[src/rtl/beta_mem_wb_if.sv]
// Data-memory request/acknowledge bus between the Beta mem stage and data memory.
interface beta_mem_wb_if;
  logic        req;
  logic        we;
  logic [31:0] addr;
  logic [31:0] wdata;
  logic        ack;
  logic [31:0] rdata;

  modport master (output req, we, addr, wdata, input ack, rdata);
  modport slave  (input req, we, addr, wdata, output ack, rdata);
endinterface

[src/rtl/beta_mem_wb.sv]
// Beta pipeline memory-access and write-back stages: data-memory handshake,
// mem/wb IR copies and bypass values, and the register-file write port.
module beta_mem_wb #(
  parameter logic [14:0] BUBBLE_IR = 15'h7C00
) (
  input  logic                 clk,
  input  logic                 rst_n,
  input  logic                 ex_valid,
  input  logic [14:0]          ex_ir,
  input  logic [31:0]          ex_result,
  input  logic                 ex_is_load,
  input  logic                 ex_is_store,
  input  logic                 ex_writes_rc,
  input  logic [31:0]          ex_store_data,
  output logic                 ex_ready,
  beta_mem_wb_if.master        dmem,
  output logic [14:0]          ir_mem,
  output logic [14:0]          ir_wb,
  output logic                 op_ld_or_ldr_mem,
  output logic                 op_ld_or_ldr_wb,
  output logic [31:0]          mem_bypass,
  output logic [31:0]          wb_bypass,
  output logic                 we,
  output logic [4:0]           wa,
  output logic [31:0]          wd
);

  localparam int unsigned XLEN = 32;
  localparam int unsigned IRW  = 15;
  localparam logic [4:0]  R31  = 5'd31;

  typedef enum logic {M_IDLE, M_WAIT} mstate_t;

  mstate_t           state_q, state_d;
  logic              m_valid, m_load, m_store;
  logic [IRW-1:0]    m_ir;
  logic [XLEN-1:0]   m_result, m_sdata;
  logic              w_valid, w_load;
  logic [IRW-1:0]    w_ir;
  logic [XLEN-1:0]   w_data;
  logic              m_access, mem_advance;

  assign m_access = m_valid & (m_load | m_store);

  // Access FSM state register: tracks whether a request is still outstanding.
  always_ff @(posedge clk or negedge rst_n) begin
    if (!rst_n) state_q <= M_IDLE;
    else        state_q <= state_d;
  end

  // Access FSM next state plus memory request and stage-advance decode.
  always_comb begin
    state_d     = state_q;
    mem_advance = 1'b1;
    dmem.req    = 1'b0;
    dmem.we     = m_store;
    dmem.addr   = m_result;
    dmem.wdata  = m_sdata;
    if (m_access) begin
      dmem.req    = 1'b1;
      mem_advance = dmem.ack;
    end
    case (state_q)
      M_IDLE:  if (m_access && !dmem.ack) state_d = M_WAIT;
      M_WAIT:  if (!m_access || dmem.ack) state_d = M_IDLE;
      default: state_d = M_IDLE;
    endcase
  end

  assign ex_ready = mem_advance;

  // Mem-stage capture from execute; holds while an access is waiting for ack.
  always_ff @(posedge clk or negedge rst_n) begin
    if (!rst_n) begin
      m_valid  <= 1'b0;
      m_ir     <= BUBBLE_IR;
      m_result <= '0;
      m_load   <= 1'b0;
      m_store  <= 1'b0;
      m_sdata  <= '0;
    end else if (mem_advance) begin
      if (ex_valid) begin
        m_valid  <= 1'b1;
        // Non-writing ops get Rc=R31 so their Rc field never matches a source.
        m_ir     <= ex_writes_rc ? ex_ir : {R31, ex_ir[9:0]};
        m_result <= ex_result;
        m_load   <= ex_is_load;
        m_store  <= ex_is_store;
        m_sdata  <= ex_store_data;
      end else begin
        m_valid  <= 1'b0;
        m_ir     <= BUBBLE_IR;
        m_load   <= 1'b0;
        m_store  <= 1'b0;
      end
    end
  end

  // Write-back stage: takes the mem instruction when it retires, else a bubble.
  always_ff @(posedge clk or negedge rst_n) begin
    if (!rst_n) begin
      w_valid <= 1'b0;
      w_ir    <= BUBBLE_IR;
      w_load  <= 1'b0;
      w_data  <= '0;
    end else if (mem_advance && m_valid) begin
      w_valid <= 1'b1;
      w_ir    <= m_ir;
      w_load  <= m_load;
      w_data  <= m_load ? dmem.rdata : m_result;
    end else begin
      w_valid <= 1'b0;
      w_ir    <= BUBBLE_IR;
      w_load  <= 1'b0;
    end
  end

  assign ir_mem           = m_ir;
  assign op_ld_or_ldr_mem = m_valid & m_load;
  assign mem_bypass       = m_result;
  assign ir_wb            = w_ir;
  assign op_ld_or_ldr_wb  = w_load;
  assign wb_bypass        = w_data;
  assign wd               = w_data;
  assign wa               = w_ir[14:10];
  assign we               = w_valid && (w_ir[14:10] != R31);

endmodule

[src/flat_wrapper.sv]
// flat-port wrapper written by rule: the top's interface ports become plain ports
module beta_mem_wb_flat 
#(
  parameter logic [14:0] BUBBLE_IR = 15'h7C00
)
  (clk, rst_n, ex_valid, ex_ir, ex_result, ex_is_load, ex_is_store, ex_writes_rc, ex_store_data, ex_ready, ir_mem, ir_wb, op_ld_or_ldr_mem, op_ld_or_ldr_wb, mem_bypass, wb_bypass, we, wa, wd, dmem_req, dmem_we, dmem_addr, dmem_wdata, dmem_ack, dmem_rdata);
  beta_mem_wb_if dmem_i ();
  input  logic clk;
  input  logic rst_n;
  input  logic ex_valid;
  input  logic [14:0] ex_ir;
  input  logic [31:0] ex_result;
  input  logic ex_is_load;
  input  logic ex_is_store;
  input  logic ex_writes_rc;
  input  logic [31:0] ex_store_data;
  output logic ex_ready;
  output logic [14:0] ir_mem;
  output logic [14:0] ir_wb;
  output logic op_ld_or_ldr_mem;
  output logic op_ld_or_ldr_wb;
  output logic [31:0] mem_bypass;
  output logic [31:0] wb_bypass;
  output logic we;
  output logic [4:0] wa;
  output logic [31:0] wd;
  output wire logic [$bits(dmem_i.req)-1:0] dmem_req;
  output wire logic [$bits(dmem_i.we)-1:0] dmem_we;
  output wire logic [$bits(dmem_i.addr)-1:0] dmem_addr;
  output wire logic [$bits(dmem_i.wdata)-1:0] dmem_wdata;
  input wire logic [$bits(dmem_i.ack)-1:0] dmem_ack;
  input wire logic [$bits(dmem_i.rdata)-1:0] dmem_rdata;
  assign dmem_req = dmem_i.req;
  assign dmem_we = dmem_i.we;
  assign dmem_addr = dmem_i.addr;
  assign dmem_wdata = dmem_i.wdata;
  assign dmem_i.ack = dmem_ack;
  assign dmem_i.rdata = dmem_rdata;
  beta_mem_wb #(.BUBBLE_IR(BUBBLE_IR)) u_core (.clk(clk), .rst_n(rst_n), .ex_valid(ex_valid), .ex_ir(ex_ir), .ex_result(ex_result), .ex_is_load(ex_is_load), .ex_is_store(ex_is_store), .ex_writes_rc(ex_writes_rc), .ex_store_data(ex_store_data), .ex_ready(ex_ready), .dmem(dmem_i), .ir_mem(ir_mem), .ir_wb(ir_wb), .op_ld_or_ldr_mem(op_ld_or_ldr_mem), .op_ld_or_ldr_wb(op_ld_or_ldr_wb), .mem_bypass(mem_bypass), .wb_bypass(wb_bypass), .we(we), .wa(wa), .wd(wd));
endmodule
[config.mk]
export PLATFORM = asap7
export DESIGN_NAME = beta_mem_wb_flat
export DESIGN_NICKNAME = d
export VERILOG_FILES = /design/src/rtl/beta_mem_wb_if.sv /design/src/rtl/beta_mem_wb.sv /design/src/flat_wrapper.sv
export SDC_FILE = /design/constraint.sdc
export NUM_CORES = 1
export LEC_CHECK = 0
export BUFFER_PORTS_ARGS = -buffer_cell BUFx2_ASAP7_75t_R
export CAP_MARGIN = 30
export CORE_AREA = 1 1 17 13.2
export CORNER = BC
export CTS_CLUSTER_SIZE = 8
export DETAILED_ROUTE_END_ITERATION = 8
export DIE_AREA = 0 0 18 14.2
export GPL_TIMING_DRIVEN = 0
export PLACE_DENSITY = 0.91
export SYNTH_ARGS = -nofsm -noshare
export SYNTH_HDL_FRONTEND = slang
export SYNTH_SLANG_ARGS = --single-unit
export TNS_END_PERCENT = 10
[constraint.sdc]
# times in ps, capacitances in fF
create_clock -name clk -period 569 [get_ports clk]
set_clock_uncertainty 15 [all_clocks]
set_input_delay 113.8 -clock clk [delete_from_list [all_inputs] [get_ports clk]]
set_output_delay 113.8 -clock clk [all_outputs]
set_load 0.5 [all_outputs]
Word level (Yosys, flattened, before mapping) --
Index checks and enable logic that the tools add are counted.
Storage, ports and cells: register bits 131, latch bits 0, bits in writable memories 0, memory bits (read-only) 0, input port bits 118, output and inout bits 201, logic and storage cells 28, memories 0
Cells by class: add/subtract/negate cells 0, multiply operators 0, divide/modulo/power cells 0, order comparisons 0, equal/unequal tests 1, shift operators 0, muxes and demuxes 11, bitwise operators 3, reductions and logical operators 3
Operator list (number):
- $mux 15 | 3
- $mux 32 | 1
- $mux 1 | 7
- $ne 5x5->1 const B | 1
- $and 1x1->1 | 2
- $logic_and 1x1->1 | 2
- $reduce_and 2->1 | 1
- $or 1x1->1 | 1

Logic depth before layout (Yosys ltp) --
Gate-level depths: netlist of the first run.
word-level depth 5, depth in mapped cells 6, depth with buffers taken out 4

Worst setup path after synthesis of the first run --
No wires, ideal clock.
path kind input -> output, start input port dmem_ack, end output port ex_ready, data arrival time 188.6 ps, data required time 440.2 ps, path slack 251.6 ps, cell stages on the path 4, path buffers 2, cell sequence AOI211x1 > INVx2 > BUFx6f > BUFx4f
Between the ends: cells in the longest elaborated chain, start to end 1
RTL lines:
- start, declared | line flat_wrapper.sv:31 | input wire logic [$bits(dmem_i.ack)-1:0] dmem_ack;
- $mux 1 | line beta_mem_wb.sv:59 | if (m_access) begin
- end, declared | line flat_wrapper.sv:17 | output logic ex_ready;
Every way passes these cells.

Worst setup path in the final report of the first run --
Same ends and word-level chain as after synthesis.

==> results of run 1 <==
how the worst max path moves through the flow:
stage                                    start       end  slack [ps]  cells past startpoint
CTS                                   dmem_ack  ex_ready         200                      6
global placement                      dmem_ack  ex_ready         201                      6
floorplan                             dmem_ack  ex_ready         252                      4
detailed placement                    dmem_ack  ex_ready         200                      6
global route        u_core.dmem.we$_DFFE_PN0P_  ex_ready         193                      5
finish                                dmem_ack  ex_ready         199                      6
power groups by stage:
stage / sequential, µW / clock, µW / combinational, µW
2_1_floorplan: 377 / 0 / 190
3_3_place_gp: 382 / 0 / 323
3_5_place_dp: 382 / 0 / 330
4_1_cts: 376 / 380 / 331
5_1_grt: 379 / 392 / 346
6_report: 376 / 378 / 329
critical path: cells and delay by family:
kind | cells | cell delay (ps)
compound gates | 1 | 38
buf+inv | 5 | 85
synth_stat cells (all sizes together), types with 5 or more instances:
master,n,area (µm²)
AND2,33,2.89
AND3,83,7.26
AO21,75,6.87
AOI21,34,3.97
BUF,112,8.62
DFFASRHQN,131,49.7
INV,132,5.79
NAND2,8,0.700
NOR2,33,2.89
OA21,6,0.612
OA211,32,3.73
OR3,5,0.437
routing by layer:
| metal | global-route usage, % | part of all wire [%] | up-vias |
|---|---|---|---|
| M1 | - | - | 2919 |
| M2 | 24.2 | 30 | 4038 |
| M3 | 22.2 | 45 | 764 |
| M4 | 7.16 | 18 | 182 |
| M5 | 5.15 | 7.0 | 2 |
| M6 | 0 | 0 | 0 |
| M7 | 0 | 0 | - |
cell type report:
class	instances	area (µm²)
multi-input combinational	314	30.0
buffer	112	8.62
fill	940	57.9
tie	131	5.73
timing repair buffer	319	23.8
inverter	132	5.79
clock buffer	27	4.84
clock inverter	5	0.452
sequential	131	49.7
tap	88	2.57
through the flow:
step	hold slack (ps)	util, %	instances	area, µm²	setup slack (ps)
3_5_place_dp	21.9	66.6	1227	126	200
3_3_place_gp	21.8	66.3	1225	125	201
6_report	21.7	69.4	1259	131	199
5_1_grt	22.8	69.4	1259	131	193
2_1_floorplan	21.0	-	820	99.8	252
4_1_cts	22.2	69.4	1259	131	200
state kept, by name, summed over array words and instances (netlist names), 15 cells and up:
signal and count:
u_core.ir_wb 15, u_core.ir_mem 15, u_core.wb_bypass 32, u_core.dmem.wdata 32
u_core.dmem.addr 32
cells by family (layout without fill, tap and decap cells):
| kind of cell | count (synthesis) | count (layout) | synth area share [%] |
|---|---|---|---|
| AOI/OAI and AO/OA | 150 | 150 | 16.6 |
| DFF | 131 | 131 | 52.8 |
| and+or+nand+nor | 164 | 164 | 15.3 |
| buffers and inverters | 244 | 595 | 15.3 |
| other | 1 | 131 | 0.0465 |
==> summary.md, run 1 <==
| Metric | Value |
|---|---|
| Status | `finished, final reports clean` |
| Ys async rst share | `100%` |
| Layout cell share with drive strength beyond 1 | `47.7%` |
| Final Hold Vio Count | `0` |
| Hold Crit Class | `register to register` |
| P&R area growth vs syn | `39.7%` |
| Mean number of vias per cell | `6.28` |
| Later-pin clock latency in the skew report | `61 ps` |
| Worst Tran Pin Value | `96.6 ps` |
| Full die area | `around 260 µm²` |
| Total GRT Usage | `between 10% and 20%` |
| WS Path Type | `input port to output pin` |
| Clock slew at reported path FFs | `between 10 and 15 ps` |
| Die height | `14.2 µm` |
| Pwr Density | `8250 nW/µm²` |
| I/O Pins | `319` |
| Most used DFF post-synth | `DFFASRHQNx1` |
| Worst slew margin | `a little over two thirds` |
| Sw Pwr | `316 µW` |
| Worst-path fanout max | `10` |
| H-tree Lvls | `4` |
| Register-to-Register Setup Slack | `341 ps` |
| M4 Wirelength | `445 µm` |
| Max-cap violation count | `0` |
| WP data required | `440 ps` |
| Hold Startpoint | `u_core.ir_mem[10]$_DFFE_PN1P_` |
| M3 WL | `1.12 mm` |
| Sink Count | `around 130` |
| Number of global-route vias before repair | `7,514` |
| Initial Utilization | `about half` |
| Commonest non-fill, non-tap cells in the layout | `BUFx2 (418), INVx1 (131), DFFASRHQNx1 (131), TIEHIx1 (131), AND3x1 (83)` |
| CP max stage cell | `AOI211x1` |
| CP max stage delay | `38 ps` |
| Sequential power share | `34.7%` |
| Wl on M2 | `between 700 and 800 µm` |
| Setup tns final | `0 ps` |
| Commonest non-fill, non-tap cell in the layout | `BUFx2` |
| Final net count | `1,276` |
| #FFs+latches synth | `about 130` |
| Unrepaired setup endpoints after global routing | `no` |
| Most frequent CP cell | `BUFx2` |
| HPWL after detailed placement | `about 2.0 mm` |
| Fmax | `2710 MHz` |
| Routed wire length | `2.51 mm` |
| Library cells used by synthesis | `23` |
| Drt pass-1 iters | `4` |
| Combinational Power Share | `a little under a third` |
| Clock Path Buffers | `2` |
| Largest net degree at the start of global routing | `61` |
| Post_cts resized | `0` |
| Core footprint | `189 µm²` |
| CP cell instances | `BUFx2, AOI211x1, INVx2, BUFx6f, BUFx4f, BUFx2` |
| Drt initial violations | `177` |
| Gr ovfl total | `0` |
| FF-to-FF path depth | `5` |
| Clock share of power | `34.9%` |
| Synthesized area per cell | `0.136 µm²` |
| RePlAce Congestion | `between 0.5 and 0.6` |
| Switch share | `29.2%` |
| Port bufs | `317` |
| Post-CTS setup buffers | `0` |
| Avg WL per Cell | `1.99 µm` |
| RR Startpoint | `u_core.m_valid$_DFFE_PN0P_` |
| Seq/Total Area, Yosys | `about 53%` |
| CTS tree | `done` |
| Critical Path Start Type | `input port` |
| Tcrit/Tclk final | `65.0%` |
| Slew Limit Fails | `0` |
| Synthesized cell area | `94.1 µm²` |
| Cts hold-fix bufs | `0` |
| Critical path capture point type | `output pin` |
| Synth warn | `1` |
| Worst ir drop on vdd | `0.00375 V` |
| Static Leak | `roughly 0.066 µW` |
| Residual DRC | `0` |
| Final total power | `1080 µW` |
| First-pass GRT wire length | `3.80 mm` |
| Antenna Nets Post-Route | `0` |
| Row cnt | `44` |
| Min-Delay Endpoint | `u_core.ir_wb[10]$_DFF_PN1_` |
| Root Buffer | `BUFx4` |
| CTS buffer count | `17` |
| Pint | `768 µW` |
| Mapped Cells | `690` |
| Min Tclk post-route | `370 ps` |
| Total number of vias | `7,905` |
| Critical Path AT | `241 ps` |
| Final setup viols | `0` |
| R2R Path End | `u_core.dmem.addr[3]$_DFFE_PN0P_` |
| Die X | `18 µm` |
| WHS Path Cells | `1` |
| Diode count | `0` |
Power figures use the tool's default switching activity.
==> run 2, diff against run 1 <==
--- a/config.mk
+++ b/config.mk
@@ -7,13 +7,13 @@
 export LEC_CHECK = 0
 export BUFFER_PORTS_ARGS = -buffer_cell BUFx2_ASAP7_75t_R
 export CAP_MARGIN = 30
-export CORE_AREA = 1 1 17 13.2
+export CORE_AREA = 1 1 17.8 13.9
 export CORNER = BC
 export CTS_CLUSTER_SIZE = 8
 export DETAILED_ROUTE_END_ITERATION = 8
-export DIE_AREA = 0 0 18 14.2
+export DIE_AREA = 0 0 18.8 14.9
 export GPL_TIMING_DRIVEN = 0
-export PLACE_DENSITY = 0.91
+export PLACE_DENSITY = 0.87
 export SYNTH_ARGS = -nofsm -noshare
 export SYNTH_HDL_FRONTEND = slang
 export SYNTH_SLANG_ARGS = --single-unit
==> constraint.sdc (replaced) <==
# times in ps, capacitances in fF
create_clock -name clk -period 310 [get_ports clk]
set_clock_uncertainty 15 [all_clocks]
set_input_delay 62 -clock clk [delete_from_list [all_inputs] [get_ports clk]]
set_output_delay 62 -clock clk [all_outputs]
set_load 0.5 [all_outputs]
==> run 2 against run 1 <==
  * Cell count rose by 0.95%
  * Clock power rose by 81%
  * Worst hold slack lost 18 ps
  * Count of clock-buffer cells in the layout fell by 4
  * Global-route usage down 0.76 points
  * Combinational power grew 84%
  * Core utilization down 7.3 points
  * Critical endpoint unchanged
==> summary.md, run 2 (same netlist as run 1, synthesis figures left out) <==
| Metric | Value |
|---|---|
| Status | `finished, final reports clean` |
| Slew Limit Fails | `0 (unchanged)` |
| Layout cell share with drive strength beyond 1 | `47.9% (+0.27 points)` |
| Min Tclk post-route | `289 ps` |
| Drt initial violations | `155 (-12%)` |
| CP max stage cell | `DFFASRHQNx1` |
| Full die area | `280 µm² (+9.6%)` |
| Critical Path Start Type | `register` |
| Largest net degree at the start of global routing | `57 (-6.6%)` |
| Routed wire length | `2.57 mm (+2.4%)` |
| HPWL after detailed placement | `2.04 mm (+0.83%)` |
| Root Buffer | `BUFx4` |
| Critical path capture point type | `output pin` |
| Core footprint | `212 µm² (+12%)` |
| First-pass GRT wire length | `3.88 mm (+2.1%)` |
| Diode count | `0 (unchanged)` |
| Hold Crit Class | `input port to register` |
| Commonest non-fill, non-tap cells in the layout | `BUFx2 (418), INVx1 (131), DFFASRHQNx1 (131), TIEHIx1 (131), AND3x1 (83)` |
| Total number of vias | `7,894 (-0.14%)` |
| Gr ovfl total | `0 (unchanged)` |
| Unrepaired setup endpoints after global routing | `no` |
| Top delay family on crit path | `buffers and inverters` |
| Number of global-route vias before repair | `7,534 (+0.27%)` |
| Initial Utilization | `44.3% (-5.4 points)` |
| Row cnt | `47 (+6.8%)` |
| Fmax | `3460 MHz` |
| Die height | `14.9 µm (+4.9%)` |
| Commonest non-fill, non-tap cell in the layout | `BUFx2` |
| Total GRT Usage | `11.1% (-0.76 points)` |
| Worst Tran Pin Value | `104 ps (+7.08 ps)` |
| Die X | `18.8 µm (+4.4%)` |
| CP cell instances | `AOI211x1, INVx2, BUFx6f, BUFx4f, BUFx2` |
| Crit path buffers/inverters | `4 (-1)` |
| Tcrit/Tclk final | `93.3%` |
| Static Leak | `0.0658 µW (+0.29%)` |
| RePlAce Congestion | `0.576 (+1.8%)` |
| CTS tree | `done` |
| Residual DRC | `0 (unchanged)` |
| Worst ir drop on vdd | `0.00513 V (+37%)` |
| Port bufs | `317 (unchanged)` |
| I/O Pins | `319 (unchanged)` |
| WP data required | `233 ps (-207 ps)` |
| Pwr Density | `15,000 nW/µm² (+82%)` |
| CP max stage delay | `53 ps (+15 ps)` |
| Placed cell count | `1,233 (+0.49%)` |
| Antenna Nets Post-Route | `0 (unchanged)` |
| Final net count | `1,282 (+0.47%)` |
| Worst slew margin | `67.6% (-2.2 points)` |
| Worst-path fanout max | `10 (unchanged)` |
| Final Hold Vio Count | `0 (unchanged)` |
| P&R area growth vs syn | `40.2%` |
| Post_cts resized | `0 (unchanged)` |
| WS Path Type | `register to output pin` |
| H-tree Lvls | `4 (unchanged)` |
| Max-cap violation count | `0 (unchanged)` |
| Clock Path Buffers | `2 (unchanged)` |
| Final setup viols | `0 (unchanged)` |
| Setup tns final | `0 ps (unchanged)` |
| Later-pin clock latency in the skew report | `61 ps (about the same)` |
| Sink Count | `131 (unchanged)` |
| Critical Path AT | `212 ps (-29 ps)` |
| CTS buffer count | `17 (unchanged)` |
| Avg WL per Cell | `2.02 µm (+1.4%)` |
| Final total power | `1980 µW (+83%)` |
| Mean number of vias per cell | `6.21 (-1.1%)` |
| Drt pass-1 iters | `3 (-1)` |
| Clock slew at reported path FFs | `11 ps (about the same)` |
| Post-route insts no fill | `1,271 (+0.95%)` |
==> run 2: where the power goes <==
part	leakage, µW	internal (µW)	switching [µW]
Sequential	0.0153	635	55.0
Combinational	0.0458	340	267
Clock	0.00472	408	277
Total	0.0658	1380	599
==> run 2: cell type report <==
cell class / count / area, µm²
Fill cell: 1100 / 80.5
Tie cell: 131 / 5.73
Buffer: 112 / 8.62
Timing Repair Buffer: 325 / 24.2
Inverter: 132 / 5.79
Tap cell: 94 / 2.74
Sequential cell: 131 / 49.7
Multi-Input combinational cell: 314 / 30.0
Clock buffer: 23 / 4.42
Clock inverter: 9 / 0.802
==> run 2: final timing paths <==
| path | startpoint | to | slack (ps) | cells past startpoint |
|---|---|---|---|---|
| max | u_core.m_load$_DFFE_PN0P_ | ex_ready | 21 | 5 |
| min | ex_is_store | u_core.dmem.we$_DFFE_PN0P_ | 4 | 2 |
| max in group asynchronous | rst_n | u_core.ir_wb[12]$_DFF_PN1_ | 182 | 4 |
| min reg2reg | u_core.ir_mem[12]$_DFFE_PN1P_ | u_core.ir_wb[12]$_DFF_PN1_ | 19 | 1 |
| max reg2reg | u_core.m_load$_DFFE_PN0P_ | u_core.ir_wb[11]$_DFF_PN1_ | 106 | 4 |
| min in group asynchronous | rst_n | u_core.dmem.wdata[13]$_DFFE_PN0P_ | 12 | 3 |
==> run 2: what timing repair did <==
| action | 4_1_cts | 5_1_grt |
|---|---|---|
| setup buffers | 1 | 0 |
| endpoints found under the hold margin | 21 | 1 |
| setup endpoints to repair | 1 | 0 |
| hold buffers | 4 | 1 |
==> run 2: metal layers <==
layer  routed length [µm]  global-route usage, %  up-vias
M1                      -                      -     2931
M2                    821                   23.3     4093
M3                   1160                   20.9      691
M4                    437                   6.57      179
M5                    144                   4.24        0
M6                      0                      0        0
M7                      0                      0        -
==> run 2: per-stage QoR <==
step / utilization, % / hold slack (ps) / worst slack [ps] / cell area, µm²
2_1_floorplan: - / 21.0 / 95.8 / 99.8
3_3_place_gp: 59.1 / 21.2 / -2.53 / 126
3_5_place_dp: 59.4 / 21.6 / 44.6 / 126
4_1_cts: 62.1 / 0.871 / 18.0 / 132
5_1_grt: 62.1 / 0.264 / 9.90 / 132
6_report: 62.1 / 3.51 / 20.8 / 132
==> run 3, diff against run 2 <==
--- a/config.mk
+++ b/config.mk
@@ -7,13 +7,13 @@
 export LEC_CHECK = 0
 export BUFFER_PORTS_ARGS = -buffer_cell BUFx2_ASAP7_75t_R
 export CAP_MARGIN = 30
-export CORE_AREA = 1 1 17.8 13.9
+export CORE_AREA = 1 1 20.1 15.5
 export CORNER = BC
 export CTS_CLUSTER_SIZE = 8
 export DETAILED_ROUTE_END_ITERATION = 8
-export DIE_AREA = 0 0 18.8 14.9
+export DIE_AREA = 0 0 21.1 16.5
 export GPL_TIMING_DRIVEN = 0
-export PLACE_DENSITY = 0.87
+export PLACE_DENSITY = 0.65
 export SYNTH_ARGS = -nofsm -noshare
 export SYNTH_HDL_FRONTEND = slang
 export SYNTH_SLANG_ARGS = --single-unit
==> run 3 against run 2 <==
  * First-iteration DRC count grew 1.9%
  * Via count increased by 1.1%
  * Die area grew 24%
  * Cell count is 1.0% higher
  * Clock power is essentially flat
  * Combinational power about the same
  * Wire length is 4.9% higher
  * Non-clock buffer count grew 1
  * Largest cell class unchanged
  * Register-to-register slack barely moved
  * Sequential share of layout area shrank 0.10 points
  * Cell area is 0.27% higher
  * Worst hold slack improved by 2.4 ps
==> summary.md, run 3 (same netlist as run 1, synthesis figures left out) <==
| Metric | Value |
|---|---|
| CTS buffer count | `17 (unchanged)` |
| GR Layer Usage M2 | `21.6% (-1.6 points)` |
| CP cell instances | `AOI211x1, INVx2, BUFx6f, BUFx4f, BUFx2` |
| RePlAce Congestion | `0.553 (-4.0%)` |
| Register-to-Register Setup Slack | `106 ps (about the same)` |
| Number of global-route vias before repair | `7,286 (-3.3%)` |
| Total number of vias | `7,981 (+1.1%)` |
| Core footprint | `273 µm² (+28%)` |
| Initial Utilization | `34.5% (-9.8 points)` |
| Worst Tran Pin Value | `106 ps (+1.91 ps)` |
| Final setup viols | `0 (unchanged)` |
| Pwr Density | `14,900 nW/µm² (-0.49%)` |
| Drt initial violations | `158 (+1.9%)` |
| Total GRT Usage | `9.30% (-1.8 points)` |
| Hold Crit Class | `input port to register` |
| Clock Path Buffers | `2 (unchanged)` |
| Mean number of vias per cell | `6.22 (about the same)` |
| Hold Startpoint | `ex_ir[7]` |
| Worst-path fanout max | `10 (unchanged)` |
| HPWL after detailed placement | `2.11 mm (+3.0%)` |
| Residual DRC | `0 (unchanged)` |
| WHS Path Cells | `3 (+1)` |
| Commonest non-fill, non-tap cells in the layout | `BUFx2 (419), INVx1 (131), DFFASRHQNx1 (131), TIEHIx1 (131), AND3x1 (83)` |
| Max-cap violation count | `0 (unchanged)` |
| WS Path Type | `register to output pin` |
| M4 usage | `5.50% (-1.1 points)` |
| Critical Path Start Type | `register` |
| CP max stage cell | `DFFASRHQNx1` |
| H-tree Lvls | `4 (unchanged)` |
| Unrepaired setup endpoints after global routing | `no` |
| Fmax | `3450 MHz (-0.36%)` |
| R2R Path End | `u_core.dmem.addr[8]$_DFFE_PN0P_` |
| Global route hottest layer | `M2` |
| CP max stage delay | `52 ps (about the same)` |
| Slew Limit Fails | `0 (unchanged)` |
| Full die area | `348 µm² (+24%)` |
| DP Worst Slack | `43.6 ps (-1.08 ps)` |
| Layout cell share with drive strength beyond 1 | `48.0% (about the same)` |
| Final total power | `1980 µW (-0.23%)` |
| Final Hold Vio Count | `0 (unchanged)` |
| Worst ir drop on vdd | `0.00490 V (-4.5%)` |
| Port bufs | `317 (unchanged)` |
| Final core utilization | `48.5% (-14 points)` |
| Filler cells | `1,510 (+37%)` |
| Static Leak | `0.0658 µW (about the same)` |
| Sink Count | `131 (unchanged)` |
| Min Tclk post-route | `290 ps (+1.04 ps)` |
| Row cnt | `53 (+13%)` |
| Gr ovfl total | `0 (unchanged)` |
| Root Buffer | `BUFx4` |
| Diode count | `0 (unchanged)` |
| Drt pass-1 iters | `4 (+1)` |
| Largest net degree at the start of global routing | `58 (+1.8%)` |
| WP data required | `233 ps (about the same)` |
| Die X | `21.1 µm (+12%)` |
| P&R area growth vs syn | `40.6%` |
| Setup ws final | `19.8 ps (-1.04 ps)` |
| Worst slew margin | `67.0% (-0.60 points)` |
| CTS tree | `done` |
| Post_cts resized | `0 (unchanged)` |
| Critical Path AT | `213 ps (about the same)` |
| Status | `finished, final reports clean` |
| FF-to-FF path depth | `5 (+1)` |
| RR Startpoint | `u_core.m_valid$_DFFE_PN0P_` |
| Commonest non-fill, non-tap cell in the layout | `BUFx2` |
| I/O Pins | `319 (unchanged)` |
| GR Layer Usage M3 | `15.5% (-5.4 points)` |
| Critical path capture point type | `output pin` |
| Avg WL per Cell | `2.10 µm (+3.8%)` |
| Min-Delay Endpoint | `u_core.ir_mem[7]$_DFFE_PN0P_` |
| Clock slew at reported path FFs | `13 ps (+2 ps)` |
| Final net count | `1,283 (+0.078%)` |
| First-pass GRT wire length | `3.99 mm (+2.7%)` |
| Die height | `16.5 µm (+11%)` |
| Antenna Nets Post-Route | `0 (unchanged)` |
| Later-pin clock latency in the skew report | `61 ps (about the same)` |
| Routed wire length | `2.69 mm (+4.9%)` |
| Tcrit/Tclk final | `93.6% (+0.34 points)` |
## run 3: stage by stage
stage / hold WS (ps) / setup TNS (ps) / instances / area (µm²)
after floorplan: 21.0 / 0 / 820 / 99.8
after global placement: 21.4 / -76.2 / 1243 / 126
after detailed placement: 21.9 / 0 / 1245 / 127
after CTS: 0.0606 / 0 / 1282 / 132
after global routing: 0.856 / 0 / 1284 / 132
final: 5.89 / 0 / 1284 / 132
## run 3: worst max-delay path by stage
| stage | slack, ps | endpoint | startpoint |
|---|---|---|---|
| 4_1_cts | 15 | ex_ready | u_core.m_load$_DFFE_PN0P_ |
| 3_3_place_gp | -9 | u_core.ir_wb[10]$_DFF_PN1_ | rst_n |
| 5_1_grt | 9 | ex_ready | u_core.m_load$_DFFE_PN0P_ |
| 3_5_place_dp | 44 | ex_ready | dmem_ack |
| 2_1_floorplan | 96 | ex_ready | u_core.dmem.we$_DFFE_PN0P_ |
| 6_report | 20 | ex_ready | u_core.m_load$_DFFE_PN0P_ |
## run 3: repair_timing
item	in CTS	in global routing
hold endpoints to repair	30	3
setup buffers	1	0
hold buffers	4	2
setup endpoints to repair	1	0
## run 3: where the power goes
group          internal [µW]  switching, µW  leakage (µW)
Sequential               635           53.9        0.0153
Clock                    402            280       0.00466
Combinational            341            267        0.0458
## run 3: layer usage
metal | part of all wire [%] | routed length (µm)
M2 | 38 | 1030
M3 | 40 | 1090
M4 | 15 | 403
M5 | 6.4 | 173
M6 | 0 | 0
M7 | 0 | 0
## run 3: worst max-delay path, delay by kind of cell, from the launching register on
kind | cells | cell delay [ps]
AO/OA/AOI/OAI | 1 | 28
flip-flops | 1 | 52
buffers and inverters | 4 | 67
## run 3: layout make-up
class                   instances  area (µm²)  share of cell area [%]
plain buffers                 112        8.62                    6.51
clock buffers                  22        4.30                    3.25
clock inverters                10       0.846                   0.639
inverters                     132        5.79                    4.38
multi-input cells             314        30.0                    22.7
flip-flops and latches        131        49.7                    37.5
well taps                     106        3.09                    2.34
tie cells                     131        5.73                    4.33
repair buffers                326        24.3                    18.4
